<file path="config.mk">
export PLATFORM = asap7
export DESIGN_NAME = axi_rd_resp_fifo
export DESIGN_NICKNAME = d
export VERILOG_FILES = /design/src/rtl/axi_rd_resp_fifo.sv
export SDC_FILE = /design/constraint.sdc
export NUM_CORES = 1
export LEC_CHECK = 0
export ABC_AREA = 1
export BUFFER_PORTS_ARGS = -buffer_cell BUFx3_ASAP7_75t_R
export CAP_MARGIN = 20
export CORE_ASPECT_RATIO = 1.25
export CORE_MARGIN = 2
export CORE_UTILIZATION = 25
export CORNER = TC
export DETAILED_ROUTE_END_ITERATION = 12
export PLACE_DENSITY_LB_ADDON = 0.1
export SETUP_SLACK_MARGIN = 10.0
export SLEW_MARGIN = 20
export SYNTH_ARGS = -nofsm -noshare
export SYNTH_HDL_FRONTEND = slang
export SYNTH_SLANG_ARGS = --single-unit
</file>
<file path="constraint.sdc">
# times in ps, capacitances in fF
create_clock -name clk -period 520 [get_ports clk]
set_input_delay 0 -clock clk [delete_from_list [all_inputs] [get_ports clk]]
set_output_delay 0 -clock clk [all_outputs]
set_load 5 [all_outputs]
</file>
<file path="src/rtl/axi_rd_resp_fifo.sv">
// AXI read-data channel buffer: first-word-fall-through FIFO of full R beats with
// a registered head stage, fill/burst counters and a sticky error-response flag.
module axi_rd_resp_fifo #(
    parameter int DATA_WIDTH  = 32,
    parameter int ID_WIDTH    = 8,
    parameter int RUSER_WIDTH = 1,
    parameter int DEPTH       = 16,
    localparam int CNT_W      = $clog2(DEPTH) + 1
) (
    input  logic                   clk,
    input  logic                   rst,
    input  logic [ID_WIDTH-1:0]    m_axi_rid,
    input  logic [DATA_WIDTH-1:0]  m_axi_rdata,
    input  logic [1:0]             m_axi_rresp,
    input  logic                   m_axi_rlast,
    input  logic [RUSER_WIDTH-1:0] m_axi_ruser,
    input  logic                   m_axi_rvalid,
    output logic                   m_axi_rready,
    output logic [ID_WIDTH-1:0]    s_axi_rid,
    output logic [DATA_WIDTH-1:0]  s_axi_rdata,
    output logic [1:0]             s_axi_rresp,
    output logic                   s_axi_rlast,
    output logic [RUSER_WIDTH-1:0] s_axi_ruser,
    output logic                   s_axi_rvalid,
    input  logic                   s_axi_rready,
    output logic [CNT_W-1:0]       fill_count,
    output logic [CNT_W-1:0]       burst_count,
    output logic                   resp_err,
    input  logic                   err_clr
);

    localparam int PW = ID_WIDTH + DATA_WIDTH + 2 + 1 + RUSER_WIDTH;
    localparam int AW = CNT_W - 1;

    logic [PW-1:0]    mem_r [DEPTH];
    logic [PW-1:0]    out_r;
    logic             out_valid_r;
    logic [CNT_W-1:0] wp_r;
    logic [CNT_W-1:0] rp_r;
    logic [CNT_W-1:0] burst_r;
    logic             err_r;

    logic [PW-1:0]    wdata_s;
    logic [CNT_W-1:0] fill_s;
    logic [CNT_W-1:0] rp_next_s;
    logic [CNT_W-1:0] burst_next_s;
    logic             full_s;
    logic             push_s;
    logic             pop_s;
    logic             next_valid_s;

    assign wdata_s      = {m_axi_rid, m_axi_rdata, m_axi_rresp, m_axi_rlast, m_axi_ruser};
    assign fill_s       = wp_r - rp_r;
    assign full_s       = (fill_s == CNT_W'(DEPTH));
    // Ready depends only on registered pointers and is forced low while in reset.
    assign m_axi_rready = ~rst & ~full_s;
    assign push_s       = m_axi_rvalid & m_axi_rready;
    assign pop_s        = out_valid_r & s_axi_rready;
    assign rp_next_s    = rp_r + {{(CNT_W-1){1'b0}}, pop_s};
    // Head stage only reloads from entries written before this edge, never the incoming beat.
    assign next_valid_s = (wp_r != rp_next_s);

    assign {s_axi_rid, s_axi_rdata, s_axi_rresp, s_axi_rlast, s_axi_ruser} = out_r;
    assign s_axi_rvalid = out_valid_r;
    assign fill_count   = fill_s;
    assign burst_count  = burst_r;
    assign resp_err     = err_r;

    // Net change of the complete-burst counter from the push and pop of this cycle.
    always_comb begin
        burst_next_s = burst_r;
        case ({push_s & m_axi_rlast, pop_s & s_axi_rlast})
            2'b10:   burst_next_s = burst_r + CNT_W'(1);
            2'b01:   burst_next_s = burst_r - CNT_W'(1);
            default: burst_next_s = burst_r;
        endcase
    end

    // Beat storage array, written at the write pointer on each push.
    always_ff @(posedge clk) begin
        if (push_s) begin
            mem_r[wp_r[AW-1:0]] <= wdata_s;
        end
    end

    // Pointers, counters, sticky error flag and registered head-of-FIFO stage.
    always_ff @(posedge clk or posedge rst) begin
        if (rst) begin
            wp_r        <= '0;
            rp_r        <= '0;
            burst_r     <= '0;
            err_r       <= 1'b0;
            out_r       <= '0;
            out_valid_r <= 1'b0;
        end else begin
            if (push_s) begin
                wp_r <= wp_r + CNT_W'(1);
            end
            rp_r        <= rp_next_s;
            burst_r     <= burst_next_s;
            out_valid_r <= next_valid_s;
            if (next_valid_s) begin
                out_r <= mem_r[rp_next_s[AW-1:0]];
            end
            if (push_s && m_axi_rresp[1]) begin
                err_r <= 1'b1;
            end else if (err_clr) begin
                err_r <= 1'b0;
            end
        end
    end

endmodule

</file>
==> metrics.yaml, run 1 <==
outcome: "complete, no violations"
yosysSeqAreaShare_pct: 38.6
holdPathEnd: "mem_r[15][39]"
syn_to_final_growth_pct: 9.17
grt_setup_unrepaired: "false"
route.detailed.drc: 0
reg2reg_slack_ps: 32
crit_buf_inv: 5
grt_pass1_wl_um: 27600
skew_ps: 9.90
core_um2: 2340
nets: 5007
syn_area_um2: 592
wl_um: 19600
drv_slew: 0
netlist-cell-type-count: 34
setup_ws_ps: 31.7
ys_ff_latch: 765
drt_first_pass_iters: 4
path_delay_family: "adder cells"
die-area_um2: 2780
fin_crit_sh_pct: 93.9
final_cell_mix: "NAND2x1, AO21x1, DFFHQNx1"
antenna_cells: 0
stdcell_area_um2: 646
ff2ff_path_depth: 18
wire_per_inst_um: 3.57
clock-sinks: 765
slowest_delay_ps: 66
ys.warnings.count: 1
min_path_cells: 7
grt_pass1_vias: 40227
clkTransAtPathRegs_ps: 16
syn_avg_cell_area_um2: 0.123
crit_path_start_kind: "flip-flop"
hpwlAfterDp_um: 10900
crit_type: "flip-flop to flip-flop"
p_leak_uw: 0.535
root_buffer: "BUFx16f"
timing.rr.end: "burst_count[3]"
vias: 43978
vdd_drop_max_v: 0.00538
worst_slew_margin_rel_pct: 30.6
initial_core_util_pct: 25.2
r2r_start: "rp_r[0]"
clockBufferDepth: 3
synth.area.top_cells: "DFFHQNx1, NAND2x1, AO21x1, OR3x1, BUFx2"
die_h_um: 58.4
rows: 200
drt_iter0_markers: 698
cp_max_fo: 6
pre_cts_slack_ps: 16.4
via_per_inst: 8.01
cp.required_ps: 599
crit_chain: "INVx2, NAND2x2, INVx2, FAx1, NOR2x1, OAI21x1, AOI21x1, AOI21x1, NAND2x2, OAI21x1, INVx2, FAx1, INVx1, FAx1, BUFx3, NAND2x1, NAND2x1, XOR2x2"
syn_inst: 4797
htree_levels: 2
ant_nets: 0
slowest_stage: "DFFASRHQNx1"
cp-end-kind: "flip-flop"
grt_usage_pct: 8.16
hold_class: "input port to flip-flop"
post-route-min-period_ps: 488
ioPinCount: 106
grt_max_degree: 105
fmax_ghz: 2.05
hold_viol_final: 0
worst_pin_slew_ps: 222
cap_violations: 0
cts_made_buffers: 46
hp-start: "m_axi_rid[3]"
drive_above_1_share_pct: 25.5
setup_violations: 0
synth.largest_area_cell: "DFFHQNx1"
power.density_nw_per_um2: 19100
portBuffers: 105
worstPathArrival_ps: 567
gp_congestion: 0.538
clkLatencyLatePin_ps: 96
netlist.area_leader.share_pct: 34.7
cts_tree: "done"
die_w_um: 47.5
dpl_cell_area_um2: 597
grt_overflow_total: 0
final_common_cell: "NAND2x1"
[layout make-up]
type / instances / area, um^2
multi-input cells: 3395 / 316
fillers: 10628 / 1700
flip-flops and latches: 765 / 228
well taps: 501 / 14.6
repair buffers: 559 / 52.6
tie cells: 61 / 2.67
clock inverters: 9 / 0.787
clock buffers: 76 / 25.0
inverters: 127 / 6.23
[timing repair]
action | in CTS | in global routing
endpoints found under the hold margin | 751 | 0
gates resized for setup | 0 | 6
endpoints found under the setup margin | 0 | 162
setup buffers | 0 | 10
hold buffers | 274 | 0
[worst max-delay path by stage]
stage             from             end  depth (start not counted)
3_5_place_dp   rp_r[0]  burst_count[3]                         18
5_1_grt        rp_r[0]   mem_r[15][29]                         16
3_3_place_gp   rp_r[0]  burst_count[3]                         18
4_1_cts        rp_r[0]  burst_count[3]                         18
6_report       rp_r[0]  burst_count[3]                         18
2_1_floorplan  rp_r[0]  burst_count[3]                         18
[registers in the layout, indices dropped and copies added (netlist names)]
register      flops
wp_r              5
rp_r              5
out_r            44
s_axi_rvalid      1
burst_count       5
resp_err          1
mem_r           704
[power by group]
group          internal (uW)  switching [uW]
clock network           1070             691
logic                   2970            3740
registers               3340             508
[cell families (layout without fill, tap and decap cells)]
family                     Yosys count  after routing  synth area share [%]
other                                1             61               0.00739
buffers and inverters              636            771                  8.05
DFF                                765            765                  38.6
adders and majority gates            3              3                 0.103
and+or+nand+nor                   1942           1942                  28.8
AOI/OAI and AO/OA                 1429           1429                  23.9
xor gates and xnor gates            21             21                 0.569
[per-layer routing]
layer  part of all wire (%)  up-vias  wire [um]  track usage [%]
M2                       43    26070       8480             19.3
M4                      4.1      160        799             1.14
M1                        -    16450          -                -
M3                       51     1298      10100             17.8
M7                        0        -          0                0
M5                      1.4        0        276            0.936
M6                        0        0          0                0
[tightest hold or removal path, delay by kind of cell]
family	cells	cell delay, ps
compound gates	1	24
buf+inv	6	103
[metrics by stage]
| step | utilization, % | std cells | hold WS, ps | power (uW) | setup TNS, ps |
|---|---|---|---|---|---|
| final | 27.6 | 5493 | 19.0 | 12300 | 0 |
| after global routing | 27.6 | 5493 | 9.60 | 12800 | 0 |
| after floorplan | - | 4857 | -4.31 | 9490 | -18710 |
| after detailed placement | 25.5 | 5118 | 13.4 | 10600 | 0 |
| after global placement | 25.5 | 5118 | 13.4 | 10600 | 0 |
| after CTS | 27.4 | 5477 | 0.161 | 12400 | 0 |
[synthesized netlist by cell type, drive strengths merged]
master	instances
NAND2	851
OR3	668
OAI22	1
XOR2	20
XNOR2	1
OAI21	93
TIEHI	1
AOI21	139
OR4	1
OA22	44
DFFASRHQN	61
AND2	49
AOI22	1
AO32	132
BUF	509
FA	3
NAND3	1
INV	127
OA21	222
OR2	265
NOR2	105
DFFHQN	704
AND3	2
AO21	797
No activity file was read; power rests on OpenSTA's default activity.
==> inputs of run 2 (changes only) <==
--- a/config.mk
+++ b/config.mk
@@ -5,7 +5,6 @@
 export SDC_FILE = /design/constraint.sdc
 export NUM_CORES = 1
 export LEC_CHECK = 0
-export ABC_AREA = 1
 export BUFFER_PORTS_ARGS = -buffer_cell BUFx3_ASAP7_75t_R
 export CAP_MARGIN = 20
 export CORE_ASPECT_RATIO = 1.25
==> run 2 against run 1 <==
  * Largest power group unchanged
  * First-iteration DRC count is the same
  * Critical path type unchanged
  * Global-route usage shrank 0.92 points
  * Routed wire length shrank 18%
  * Clock-buffer cell count shrank 3
  * Critical path depth shrank 5
  * Clock skew grew 0.76 ps
==> metrics.yaml, run 2 <==
slowest_delay_ps: 64  # was 66 ps
netlist-cell-type-count: 41  # was 34
core_um2: 2180  # was 2340 um^2
clkLatencyLatePin_ps: 93  # was 96 ps
power.share.clock_pct: 14.8  # was 14.3%
drive_above_1_share_pct: 34.9  # was 25.5%
via_per_inst: 7.82  # was 8.01
utilization_pct: 27.3  # was 27.6%
seq_power_share_pct: 34.6  # was 31.3%
drv_slew: 0  # unchanged
cp.required_ps: 597  # was 599 ps
cts_made_buffers: 47  # was 46
syn_to_final_growth_pct: 8.37  # was 9.17%
yosysSeqAreaShare_pct: 41.6  # was 38.6%
ioPinCount: 106  # unchanged
worstPathArrival_ps: 577  # was 567 ps
post-route-min-period_ps: 501  # was 488 ps
syn_area_um2: 550  # was 592 um^2
grt_pass1_vias: 32889  # was 40227
pre_cts_slack_ps: 16.4  # about the same
ant_nets: 0  # unchanged
nets: 4029  # was 5007
syn_avg_cell_area_um2: 0.144  # was 0.123 um^2
hold_class: "input port to flip-flop"  # unchanged
wl_m4_um: 479  # was 799 um
cap_violations: 0  # unchanged
combPwrFrac_pct: 50.6  # was 54.5%
die_w_um: 45.9  # was 47.5 um
rows: 193  # was 200
setup_violations: 0  # unchanged
grt_overflow_total: 0  # unchanged
crit_top_cell: "XNOR2x1"
antenna_cells: 0  # unchanged
ys.warnings.count: 1  # unchanged
hold_viol_final: 0  # unchanged
cp_max_fo: 40  # was 6
htree_levels: 2  # unchanged
vdd_drop_max_v: 0.00697  # was 0.00538 V
gp_congestion: 0.532  # was 0.538
synth.largest_area_cell: "DFFHQNx1"  # unchanged
fin_crit_sh_pct: 96.3  # was 93.9%
die_h_um: 56.4  # was 58.4 um
final_cell_mix: "NOR2x1, DFFHQNx1, AO21x1"  # was NAND2x1, AO21x1, DFFHQNx1
syn_inst: 3817  # was 4797
clkTransAtPathRegs_ps: 16  # about the same
vias: 35168  # was 43978
cp-end-kind: "flip-flop"  # unchanged
netlist.area_leader.share_pct: 37.4  # was 34.7%
hpwlAfterDp_um: 9090  # was 10900 um
crit_path_start_kind: "flip-flop"  # unchanged
p_int_uw: 7580  # was 7370 uW
initial_core_util_pct: 25.2  # about the same
die-area_um2: 2590  # was 2780 um^2
worst_slew_margin_rel_pct: 29.9  # was 30.6%
synth.area.top_cells: "DFFHQNx1, NOR2x1, AO21x1, AO211x2, OA21x2"  # was DFFHQNx1, NAND2x1, AO21x1, OR3x1, BUFx2
setup_tns_ps: 0  # unchanged
grt_usage_pct: 7.24  # was 8.16%
drt_first_pass_iters: 4  # unchanged
worst_pin_slew_ps: 224  # was 222 ps
root_buffer: "BUFx16f"  # unchanged
cts_tree: "done"  # unchanged
clockBufferDepth: 3  # unchanged
ys_ff_latch: 765  # unchanged
outcome: "complete, no violations"  # unchanged
route.detailed.drc: 0  # unchanged
fin_cells: 4498  # was 5493
synth_top_cells_by_count: "NOR2x1, DFFHQNx1, AO21x1, OA21x2, BUFx2"  # was NAND2x1, AO21x1, DFFHQNx1, OR3x1, BUFx2
clock-sinks: 765  # unchanged
slowest_stage: "DFFASRHQNx1"  # unchanged
grt_pass1_wl_um: 22600  # was 27600 um
yosysMostFrequentCell: "NOR2x1"  # was NAND2x1
dp_cells: 4177  # was 5118
largest_reg_flops: 704  # unchanged
skew_ps: 10.7  # was 9.90 ps
portBuffers: 105  # unchanged
switching_share_pct: 35.2  # was 40.1%
wire_per_inst_um: 3.59  # was 3.57 um
drt_iter0_markers: 698  # unchanged
crit_type: "flip-flop to flip-flop"  # unchanged
crit_chain: "INVx2, AND2x4, FAx1, XNOR2x1, XNOR2x1, OR3x1, OR5x1, BUFx6f, AND3x4, BUFx24, NOR2x2, AO21x1, BUFx2"  # was INVx2, NAND2x2, INVx2, FAx1, NOR2x1, OAI21x1, AOI21x1, AOI21x1, NAND2x2, OAI21x1, INVx2, FAx1, INVx1, FAx1, BUFx3, NAND2x1, NAND2x1, XOR2x2
fmax_ghz: 2.00  # was 2.05 GHz
routed-wl-m3_um: 8570  # was 10100 um
wl_um: 16100  # was 19600 um
async_flop_share_pct: 7.97  # unchanged
wl_m2_um: 6850  # was 8480 um
grt_max_degree: 177  # was 105
p_leak_uw: 0.472  # was 0.535 uW
p_sw_uw: 4120  # was 4940 uW
setup_ws_ps: 19.5  # was 31.7 ps
postCtsSetupBuffers: 0  # unchanged
power.density_nw_per_um2: 19700  # was 19100 nW/um^2
grt_setup_unrepaired: "true"  # was false
synth_flop_cell: "DFFHQNx1"  # unchanged
==> run 2: changes by cell type after synthesis, sizes merged, moves of 89 or more <==
cell    change
AND3      +190
AO211     +177
AO32      -131
AOI21     -136
AOI211     +89
BUF       -103
NAND2     -843
NOR2      +603
OA211      +89
OAI21      -93
OR2       -264
OR3       -617
==> run 2: through the flow <==
stage	total power (uW)	instance area [um^2]	hold slack, ps
after floorplan	9070	552	8.20
after global placement	10000	552	26.0
after detailed placement	10000	552	26.0
after CTS	11800	594	0.147
after global routing	12200	596	6.69
final	11700	596	14.4
==> run 2: final timing paths <==
| path | from | to | cells past startpoint | slack, ps |
|---|---|---|---|---|
| max | rp_r[0] | mem_r[15][27] | 13 | 19 |
| min | m_axi_rdata[18] | mem_r[10][22] | 5 | 14 |
| max reg2reg | rp_r[0] | mem_r[15][27] | 13 | 19 |
| min reg2reg | wp_r[4] | wp_r[4] | 1 | 61 |
| max in group asynchronous | rst | out_r[31] | 7 | 426 |
| min in group asynchronous | rst | wp_r[2] | 7 | 24 |
==> run 2: metal layers <==
layer / track usage [%] / part of all wire (%) / up-vias
M1: - / - / 13497
M2: 16.2 / 42 / 20744
M3: 16.6 / 53 / 771
M4: 0.936 / 3.0 / 156
M5: 0.847 / 1.5 / 0
M6: 0 / 0 / 0
M7: 0 / 0 / -
==> run 2: power groups by stage <==
stage	sequential [uW]	clock (uW)	combinational [uW]
3_3_place_gp	4130	0	5880
4_1_cts	4060	1760	5990
2_1_floorplan	4050	0	5030
6_report	4050	1730	5920
3_5_place_dp	4120	0	5890
5_1_grt	4110	1810	6250
==> run 2: timing repair <==
item                                    in CTS  in global routing
hold endpoints to repair                   776                  0
hold buffers                               231                  0
gates resized for setup                      0                  9
endpoints found under the setup margin       0                 46
==> run 2: cell type report <==
cell class	instances	area, um^2
clock buffers	73	24.2
inverters	74	3.54
tie cells	61	2.67
clock inverters	14	1.47
flip-flops and latches	765	228
multi-input cells	2571	277
fillers	9610	1590
well taps	483	14.1
repair buffers	457	43.8
==> run 2: logic make-up after synthesis <==
logic type               synth area share, %
flip-flops                              41.6
AO/OA/AOI/OAI                           33.8
adder cells (fa/ha/maj)                0.135
AND/OR/NAND/NOR                         15.8
other                                0.00796
XOR/XNOR                               0.623
buffers and inverters                   8.03
==> run 2: critical path, delay by kind of cell, from the launching register on <==
| kind | cells | cell delay [ps] |
|---|---|---|
| simple gates | 5 | 155 |
| buf+inv | 4 | 96 |
| flops | 1 | 64 |
| xor+xnor | 2 | 59 |
| fa+ha+maj | 1 | 29 |
| compound gates | 1 | 20 |
